<file path="src/rtl/restador_serie.sv">
`default_nettype none
// ============================================================================
// Module   : restador_serie
// Brief    : Bit-serial subtractor computing a - b - bi one bit per clock
//            through a single full-subtractor cell and a registered borrow,
//            with an iniciar/listo/valido handshake.
//            Optional build macro: RESTADOR_SERIE_SAT_EN (unsigned saturation
//            of d to 0 when the final borrow is 1).
// Revision : 1.0 - initial release
// ============================================================================
module restador_serie #(
   parameter int WIDTH = 8
) (
   input  logic             clk,
   input  logic             reset,
   input  logic             iniciar,
   input  logic [WIDTH-1:0] a,
   input  logic [WIDTH-1:0] b,
   input  logic             bi,
   output logic             listo,
   output logic             valido,
   output logic [WIDTH-1:0] d,
   output logic             bo
);

   localparam int CW = (WIDTH > 1) ? $clog2(WIDTH) : 1;

   localparam logic [1:0] REPOSO  = 2'd0;
   localparam logic [1:0] CALCULO = 2'd1;
   localparam logic [1:0] FIN     = 2'd2;

   localparam logic [CW-1:0] C_LAST = CW'(WIDTH - 1);
   localparam logic [CW-1:0] C_ONE  = CW'(1);

   logic [1:0]       state_q,  state_d;
   logic [WIDTH-1:0] a_sh_q,   a_sh_d;
   logic [WIDTH-1:0] b_sh_q,   b_sh_d;
   logic [WIDTH-1:0] res_q,    res_d;
   logic             borrow_q, borrow_d;
   logic [CW-1:0]    cnt_q,    cnt_d;
   logic [WIDTH-1:0] d_q,      d_d;
   logic             bo_q,     bo_d;
   logic             valido_q, valido_d;

   // Single full-subtractor cell working on the current LSBs and the borrow.
   logic bit_x, bit_y, bit_diff, bit_borrow;
   assign bit_x      = a_sh_q[0];
   assign bit_y      = b_sh_q[0];
   assign bit_diff   = bit_x ^ bit_y ^ borrow_q;
   assign bit_borrow = (~bit_x & bit_y) | (~(bit_x ^ bit_y) & borrow_q);

   // Next-state logic: accept in REPOSO, one bit per cycle in CALCULO, commit in FIN.
   always_comb begin
      state_d  = state_q;
      a_sh_d   = a_sh_q;
      b_sh_d   = b_sh_q;
      res_d    = res_q;
      borrow_d = borrow_q;
      cnt_d    = cnt_q;
      d_d      = d_q;
      bo_d     = bo_q;
      valido_d = 1'b0;
      case (state_q)
         REPOSO: begin
            if (iniciar) begin
               a_sh_d   = a;
               b_sh_d   = b;
               borrow_d = bi;
               cnt_d    = '0;
               state_d  = CALCULO;
            end
         end
         CALCULO: begin
            res_d    = {bit_diff, res_q[WIDTH-1:1]};
            borrow_d = bit_borrow;
            a_sh_d   = a_sh_q >> 1;
            b_sh_d   = b_sh_q >> 1;
            // Counter stops at WIDTH-1 so it never wraps for any legal WIDTH.
            if (cnt_q == C_LAST) begin
               state_d = FIN;
            end else begin
               cnt_d = cnt_q + C_ONE;
            end
         end
         FIN: begin
`ifdef RESTADOR_SERIE_SAT_EN
            d_d = borrow_q ? '0 : res_q;
`else
            d_d = res_q;
`endif
            bo_d     = borrow_q;
            valido_d = 1'b1;
            state_d  = REPOSO;
         end
         default: begin
            state_d = REPOSO;
         end
      endcase
   end

   // State and datapath registers with asynchronous abort on reset.
   always_ff @(posedge clk or posedge reset) begin
      if (reset) begin
         state_q  <= REPOSO;
         a_sh_q   <= '0;
         b_sh_q   <= '0;
         res_q    <= '0;
         borrow_q <= 1'b0;
         cnt_q    <= '0;
         d_q      <= '0;
         bo_q     <= 1'b0;
         valido_q <= 1'b0;
      end else begin
         state_q  <= state_d;
         a_sh_q   <= a_sh_d;
         b_sh_q   <= b_sh_d;
         res_q    <= res_d;
         borrow_q <= borrow_d;
         cnt_q    <= cnt_d;
         d_q      <= d_d;
         bo_q     <= bo_d;
         valido_q <= valido_d;
      end
   end

   assign listo  = (state_q == REPOSO);
   assign valido = valido_q;
   assign d      = d_q;
   assign bo     = bo_q;

endmodule
`default_nettype wire
</file>
<file path="config.mk">
export PLATFORM = ihp-sg13g2
export DESIGN_NAME = restador_serie
export DESIGN_NICKNAME = d
export VERILOG_FILES = /design/src/rtl/restador_serie.sv
export SDC_FILE = /design/constraint.sdc
export NUM_CORES = 1
export LEC_CHECK = 0
export BUFFER_PORTS_ARGS = -buffer_cell sg13g2_buf_2
export CAP_MARGIN = 20
export CORE_UTILIZATION = 55
export DETAILED_ROUTE_END_ITERATION = 6
export PLACE_DENSITY = 0.81
export RECOVER_POWER = 25
export SKIP_CTS_REPAIR_TIMING = 1
export SLEW_MARGIN = 20
export SYNTH_ARGS = -nofsm -noshare
export SYNTH_HDL_FRONTEND = slang
export SYNTH_SLANG_ARGS = --single-unit
</file>
<file path="constraint.sdc">
create_clock -name clk -period 1.25 [get_ports clk]
set_input_delay 0.0625 -clock clk [delete_from_list [all_inputs] [get_ports clk]]
set_output_delay 0.0625 -clock clk [all_outputs]
set_load 0.1 [all_outputs]
</file>
==> impl_metrics.tcl, run 1 <==
set metrics [dict create \
    track_usage_pct 5.75 \
    routed_wl_mm 4.78 \
    worstPathRequired_ps 1350 \
    via_per_inst 6.12 \
    critical_path_class "reg2reg" \
    clkTransAtPathRegs_ps 40 \
    grt_pass1_vias 1200 \
    core_um2 5810 \
    clockBufferDepth 2 \
    die_area_um2 12700 \
    fillers 270 \
    io_pins 31 \
    taps 0 \
    worst_setup_path_start_kind "flop" \
    gp_congestion 0.502 \
    ir_drop_mv 7.40 \
    syn_to_final_growth_pct 10.5 \
    layout_setup_ws_ps 155 \
    yosysUniqueCellTypes 23 \
    worstMarginPinSlew_ps 359 \
    yosysSeqAreaShare_pct 59.3 \
    diodes 0 \
    synth.avg_cell_area_um2 25.4 \
    yosysWarnings 1 \
    grt_first_pass_wirelength_mm 7.83 \
    vias 1077 \
    setup_tns_ps 0 \
    clk_latency_ps 220 \
    netlist_area_um2 3300 \
    cts-buffers-inserted 9 \
    clockRootBuffer "buf_4" \
    synthesis.nets 150 \
    nets 198 \
    rrSetupSlack_ps 150 \
    dp_slack_ps 175 \
    max_slew_margin_pct 85.7 \
    status "finished clean" \
    seqCellArea_um2 1960 \
    h-tree-depth 3 \
    place_hpwl_mm 3.72 \
    yosys.area.top_type "dfrbpq_1" \
    ys_ff_latch 40 \
    wl_per_cell_um 27.1 \
    arrival_ps 1200 \
    syn_inst 130 \
    final_common_cell "dfrbpq_1" \
    drive_above_1_share_pct 27.8 \
    power_mw 5.23 \
    cts_tree "built" \
    io_buffers 30 \
    timing.fmax_mhz 913 \
    antenna_found_initial 0 \
    slew_viol_final 0 \
    initial_utilization_pct 56.9 \
    fin_crit_ps 1100 \
    period_share_pct 87.6 \
    postRouteAntennaNets 0 \
    maxCapViolCount 0 \
    overflow 0 \
    dr.first_iter.drc_count 83 \
    worst_setup_path_end_kind "flop" \
    setup_violations 0 \
    grt_max_degree 9 \
    cts.sink_count 40 \
    finalHoldViolCount 0 \
    die_y_um 112 \
    hold_path_class "in2reg" \
    synth_top_area_share_pct 59.3 \
    worst-path-max-fanout 8 \
    multi_input_area_um2 1160 \
    fin_hold_ws_ps 58.1 \
    rows 20 \
    synth_area_leaders "dfrbpq_1 (59%), mux2_1 (20%), mux2_2 (4.2%)" \
    drv_fanout 0 \
    clock-skew-final_ps 2.63 \
    leakagePower_nw 160 \
    final_cell_mix "dfrbpq_1 (40), mux2_1 (37), buf_2 (31)" \
    remaining_drc_errors 0 \
    drt_first_pass_iters 4 \
    die_w_um 112 \
    grt_setup_unrepaired "false" \
    power_density_nw_per_um2 1430 \
]
-- metal layers --
layer / GRT usage [%] / routed length, um / part of all wire (%) / vias to the layer above
Metal5: 0 / 0 / 0 / -
Metal4: 0.0767 / 104 / 2.2 / 0
Metal3: 8.64 / 1990 / 42 / 23
Metal2: 15.1 / 2690 / 56 / 473
Metal1: - / - / - / 581
-- layout make-up --
cell class / instances / area share (%)
sequential: 40 / 53.7
timing repair buffer: 44 / 10.3
clock buffer: 9 / 3.58
inverter: 5 / 0.746
multi-input combinational: 78 / 31.7
-- metrics by stage --
stage	instance area, um^2	util [%]	cells
after floorplan	3310	-	130
after global placement	3540	60.9	167
after detailed placement	3540	60.9	167
after CTS	3670	63.2	176
after global routing	3650	62.9	176
final	3650	62.9	176
-- flip-flops by register name, summed over array words and instances (netlist names) --
name      cells
a_sh_q        8
b_sh_q        8
bo            1
borrow_q      1
cnt_q         3
d             8
res_q         8
state_q       2
valido        1
-- cells by family after synthesis --
logic type,Yosys count,synth area share (%)
compound gates,13,4.07
mux,44,24.6
flops,40,59.3
simple gates,19,5.44
xor+xnor,2,0.879
buf+inv,12,5.71
-- worst max-delay path, stage by stage, from the launching register on --
cell and delay (ps):
dfrbpq_1 240, buf_1 130, nor2_1 180, buf_1 230
mux2_1 200
-- cell usage after synthesis --
cell / number
dfrbpq_1: 40
mux2_1: 37
mux2_2: 7
a21oi_1: 5
inv_1: 5
nand2b_1: 5
o21ai_1: 4
a21o_1: 3
nand2_1: 3
nor2b_1: 3
and3_1: 2
buf_16: 2
buf_2: 2
buf_4: 2
nor2_1: 2
a221oi_1: 1
buf_8: 1
nand2b_2: 1
nand4_1: 1
nor3_1: 1
nor4_1: 1
xnor2_1: 1
xor2_1: 1
-- final timing paths --
check                                        end  cells after the start                   start
min in group asynchronous  a_sh_q[0]$_DFFE_PP0P_                      2                   reset
setup / recovery                d[6]$_DFFE_PP0P_                      4  state_q[0]$_DFFE_PP0P_
hold reg to reg            b_sh_q[7]$_DFFE_PP0P_                      1   b_sh_q[7]$_DFFE_PP0P_
hold / removal              borrow_q$_DFFE_PP0P_                      3                      bi
max in group asynchronous       valido$_DFF_PP0_                      4                   reset
setup reg to reg                d[6]$_DFFE_PP0P_                      4  state_q[0]$_DFFE_PP0P_
-- power breakdown --
part	internal [mW]	switching, mW
clock	0.264	0.265
combinational	0.915	0.966
sequential	2.56	0.254
total	3.74	1.48
Power figures use the tool's default switching activity.
==> run 2, diff against run 1 <==
- CORE_UTILIZATION: 55 -> 50
- PLACE_DENSITY: 0.81 -> 0.78
- clock period: 1.25 -> 1 ns (I/O delays scaled with it)
==> run 2 against run 1 <==
Compared with the run above: non-clock buffer count grew 5; first-iteration DRC count grew 12%; core utilization shrank 4.8 points; count of clock-buffer cells in the layout is the same; via count grew 4.4%; final cell count grew 2.8%; combinational power grew 30%; largest power group unchanged.
==> impl_metrics.tcl, run 2 (synthesis results as in run 1) <==
set metrics [dict create \
    die_w_um 116 \
    clock-skew-final_ps 2.25 \
    route.metal4.wl_um 162 \
    wl_metal2_mm 2.62 \
    drt_first_pass_iters 4 \
    crit_family "multiplexers" \
    finalHoldViolCount 0 \
    fin_crit_ps 932 \
    h-tree-depth 3 \
    rr_worst_depth 4 \
    setup_violations 0 \
    clockBufferDepth 2 \
    vias 1124 \
    worstPathRequired_ps 1100 \
    diodes 0 \
    overflow 0 \
    antenna_found_initial 0 \
    setup_tns_ps 0 \
    taps 0 \
    syn_to_final_growth_pct 12.6 \
    fillers 317 \
    max_slew_margin_pct 90.5 \
    postRouteAntennaNets 0 \
    nets 203 \
    drive_above_1_share_pct 31.5 \
    wl_metal3_mm 2.08 \
    slowest_stage "dfrbpq_2" \
    leakagePower_nw 195 \
    final_area_um2 3720 \
    cts.sink_count 40 \
    cpPeakStageDelay_ps 220 \
    worst-path-max-fanout 6 \
    die_area_um2 13500 \
    grt_pass1_vias 1248 \
    critical_path_class "reg2reg" \
    initial_utilization_pct 51.6 \
    maxCapViolCount 0 \
    worst_setup_path_end_kind "flop" \
    period_share_pct 93.2 \
    slew_viol_final 0 \
    cts_tree "built" \
    arrival_ps 1040 \
    crit_buf_inv 1 \
    grt_first_pass_wirelength_mm 7.90 \
    placed_cell_area_um2 3570 \
    wl_per_cell_um 26.8 \
    worst_setup_path_start_kind "flop" \
    clockRootBuffer "buf_4" \
    hold_path_class "in2reg" \
    dr.first_iter.drc_count 93 \
    timing.fmax_mhz 1070 \
    grt_setup_unrepaired "false" \
    rr_startpoint "state_q[1]$_DFFE_PP0P_" \
    drv_fanout 0 \
    power_density_nw_per_um2 1780 \
    via_per_inst 6.21 \
    io_buffers 30 \
    status "finished clean" \
    gp_congestion 0.522 \
    clkTransAtPathRegs_ps 40 \
    rrSetupSlack_ps 70 \
    final_cell_mix "dfrbpq_1 (39), mux2_1 (37), buf_2 (34)" \
    die_y_um 116 \
    clk_latency_ps 220 \
    r2r-end "a_sh_q[3]$_DFFE_PP0P_" \
    hold_end "borrow_q$_DFFE_PP0P_" \
    place_hpwl_mm 3.89 \
    path_cells "nand2b_2, buf_2, mux2_1, mux2_2" \
    routed_wl_mm 4.86 \
    io_pins 31 \
    core_um2 6400 \
    hold_path_startpoint "bi" \
    final_common_cell "dfrbpq_1" \
    ir_drop_mv 10.8 \
    remaining_drc_errors 0 \
    hold_depth 3 \
    rows 21 \
    grt_max_degree 9 \
    track_usage_pct 5.48 \
    cts-buffers-inserted 9 \
    worstMarginPinSlew_ps 239 \
]
==> run 2: worst register-to-register path, stage delays in order, from the launching register on <==
cell and delay, ps:
dfrbpq_2 220, nand2b_2 130, buf_2 140, mux2_1 190, mux2_2 130
==> run 2: worst max-delay path by stage <==
| stage | endpoint | start | cells past startpoint |
|---|---|---|---|
| 4_1_cts | a_sh_q[3]$_DFFE_PP0P_ | state_q[1]$_DFFE_PP0P_ | 4 |
| 5_1_grt | listo | state_q[0]$_DFFE_PP0P_ | 3 |
| 6_report | a_sh_q[3]$_DFFE_PP0P_ | state_q[1]$_DFFE_PP0P_ | 4 |
| 2_1_floorplan | a_sh_q[7]$_DFFE_PP0P_ | state_q[0]$_DFFE_PP0P_ | 4 |
| 3_5_place_dp | a_sh_q[3]$_DFFE_PP0P_ | state_q[1]$_DFFE_PP0P_ | 4 |
| 3_3_place_gp | a_sh_q[5]$_DFFE_PP0P_ | state_q[1]$_DFFE_PP0P_ | 4 |
==> run 2: per-stage QoR <==
step	util, %	power (mW)	std cells	setup WS (ps)	hold slack (ps)
floorplan	-	5.65	130	2.07	182
global placement	55.8	5.87	172	86.0	260
detailed placement	55.8	5.99	172	29.6	270
CTS	57.9	6.65	181	24.0	35.4
global route	58.1	6.95	181	8.18	14.9
finish	58.1	6.62	181	67.7	42.9
==> run 2: report_power, final <==
part           total [mW]  switching (mW)  internal, mW
Clock               0.658           0.328         0.329
Sequential           3.51           0.308          3.21
Combinational        2.45            1.25          1.20
Total                6.62            1.89          4.74
==> run 2: final cells by class <==
class	count	area [um^2]	share of cell area (%)
timing repair buffer	49	439	11.8
inverter	5	29.0	0.781
sequential	40	1960	52.8
clock buffer	9	131	3.51
multi-input combinational	78	1160	31.1
==> run 2: layer usage <==
metal / GRT usage, % / part of all wire [%] / vias up
Metal1: - / - / 593
Metal2: 14.2 / 54 / 503
Metal3: 8.37 / 43 / 28
Metal4: 0.105 / 3.3 / 0
Metal5: 0 / 0 / -
==> run 3, diff against run 2 <==
- clock period: 1 -> 0.8 ns (I/O delays scaled with it)
==> run 3 against run 2 <==
Compared with the run above: the flow now finishes with violations (negative setup slack); design area is 5.1% higher; core utilization rose by 3.0 points; flip-flop and latch count is the same; global-route usage hardly changed; sequential power rose by 25%; clock skew rose by 0.92 ps; hold slack worse by 4.2 ps; critical endpoint is now a_sh_q[6]$_DFFE_PP0P_; largest cell class unchanged.
==> impl_metrics.tcl, run 3 (synthesis results as in run 1) <==
set metrics [dict create \
    status "finished with violations" \
    violations "negative setup slack" \
    postRouteAntennaNets 0 \
    crit_path_end "a_sh_q[6]$_DFFE_PP0P_" \
    leakagePower_nw 187 \
    arrival_ps 990 \
    via_per_inst 5.88 \
    final_common_cell "dfrbpq_1" \
    rr_worst_depth 3 \
    final_cell_mix "dfrbpq_1 (38), mux2_1 (37), buf_2 (30)" \
    diodes 0 \
    wl_per_cell_um 26.2 \
    layout_setup_ws_ps -77.8 \
    p_switching_mw 2.43 \
    timing.fmax_mhz 1140 \
    clkTransAtPathRegs_ps 40 \
    combPwrFrac_pct 38.4 \
    grt_max_degree 9 \
    vias 1129 \
    ir_drop_mv 26.2 \
    nets 208 \
    initial_utilization_pct 51.6 \
    clock-skew-final_ps 3.17 \
    antenna_found_initial 0 \
    fin_crit_ps 878 \
    worstPathRequired_ps 910 \
    h-tree-depth 3 \
    grt_first_pass_wirelength_mm 7.98 \
    taps 0 \
    pwr-share-seq_pct 50.7 \
    power_mw 8.66 \
    worst_setup_path_start_kind "flop" \
    io_buffers 30 \
    core_um2 6400 \
    place_hpwl_mm 3.90 \
    drive_above_1_share_pct 31.3 \
    rows 21 \
    io_pins 31 \
    final_area_um2 3910 \
    die_y_um 116 \
    slew_viol_final 0 \
    fillers 308 \
    grt_setup_unrepaired "true" \
    clockRootBuffer "buf_4" \
    setup_violations 20 \
    maxCapViolCount 0 \
    worst-path-max-fanout 8 \
    swShare_pct 28.1 \
    drt_first_pass_iters 4 \
    cts_tree "built" \
    max_slew_margin_pct 90.9 \
    worst_setup_path_end_kind "flop" \
    cts-buffers-inserted 9 \
    syn_to_final_growth_pct 18.4 \
    hold_path_class "in2reg" \
    remaining_drc_errors 0 \
    grt_pass1_vias 1249 \
    period_share_pct 110 \
    rr_startpoint "state_q[0]$_DFFE_PP0P_" \
    p_clk_share_pct 10.9 \
    dr.first_iter.drc_count 55 \
    clockBufferDepth 2 \
    critical_path_class "reg2reg" \
    instances_no_fill 192 \
    multi_input_area_um2 1160 \
    drv_fanout 0 \
    wl_metal2_mm 2.84 \
    p_int_mw 6.22 \
    overflow 0 \
    fin_hold_ws_ps 38.7 \
    die_area_um2 13500 \
    cts.sink_count 40 \
    gp_congestion 0.565 \
    seqCellArea_um2 1960 \
    finalHoldViolCount 0 \
    dp.cells 176 \
    die_w_um 116 \
    wl_metal3_mm 2.10 \
    rrSetupSlack_ps -80 \
    routed_wl_mm 5.04 \
    placed_cell_area_um2 3710 \
    route.metal4.wl_um 91 \
    track_usage_pct 5.50 \
    worstMarginPinSlew_ps 229 \
    startpoint "state_q[0]$_DFFE_PP0P_" \
    clk_latency_ps 230 \
    power_density_nw_per_um2 2210 \
    r2r-end "a_sh_q[6]$_DFFE_PP0P_" \
]
==> run 3: changes by cell type in the layout (fill, tap and decap cells not counted) <==
cell / change
buf_1: +8
buf_16: +1
buf_2: -4
buf_4: +2
buf_8: +4
dfrbpq_1: -1
dfrbpq_2: +1
inv_1: +1
inv_2: -1
==> run 3: how the worst min path moves through the flow <==
| stage | cells after the start | slack (ps) | start | endpoint |
|---|---|---|---|---|
| 3_5_place_dp | 3 | 260 | bi | borrow_q$_DFFE_PP0P_ |
| 6_report | 3 | 40 | bi | borrow_q$_DFFE_PP0P_ |
| 4_1_cts | 3 | 30 | bi | borrow_q$_DFFE_PP0P_ |
| 5_1_grt | 3 | 30 | a[7] | a_sh_q[7]$_DFFE_PP0P_ |
| 2_1_floorplan | 2 | 170 | bi | borrow_q$_DFFE_PP0P_ |
| 3_3_place_gp | 3 | 250 | bi | borrow_q$_DFFE_PP0P_ |
==> run 3: cell type report <==
class	instances	area share (%)
inverters	5	0.696
flip-flops and latches	40	50.2
clock buffers	15	4.46
multi-input cells	78	29.6
repair buffers	54	15.0
==> run 3: worst max-delay path, stage by stage, from the launching register on <==
cell and delay [ps]:
dfrbpq_2 200, o21ai_1 190, buf_4 190, mux2_2 190
==> run 3: power groups by stage <==
stage               registers, mW  logic (mW)  clock network (mW)
CTS                          4.40        3.25               0.973
global placement             4.38        3.16                   0
finish                       4.39        3.32               0.946
detailed placement           4.43        3.25                   0
global route                 4.47        3.51                1.05
floorplan                    4.99        2.12                   0
==> run 3: per-layer routing <==
metal | global-route usage (%) | part of all wire (%) | up-vias
Metal5 | 0 | 0 | -
Metal1 | - | - | 609
Metal2 | 14.7 | 56 | 504
Metal4 | 0 | 1.8 | 0
Metal3 | 8.11 | 42 | 16
==> run 3: through the flow <==
stage          util [%]  TNS (ps)  worst slack (ps)
2_1_floorplan         -      -582              -186
3_3_place_gp       58.0      -233             -18.6
3_5_place_dp       58.0      -740             -62.4
4_1_cts            60.7     -1000              -121
5_1_grt            61.1     -1950              -112
6_report           61.1      -979             -77.8
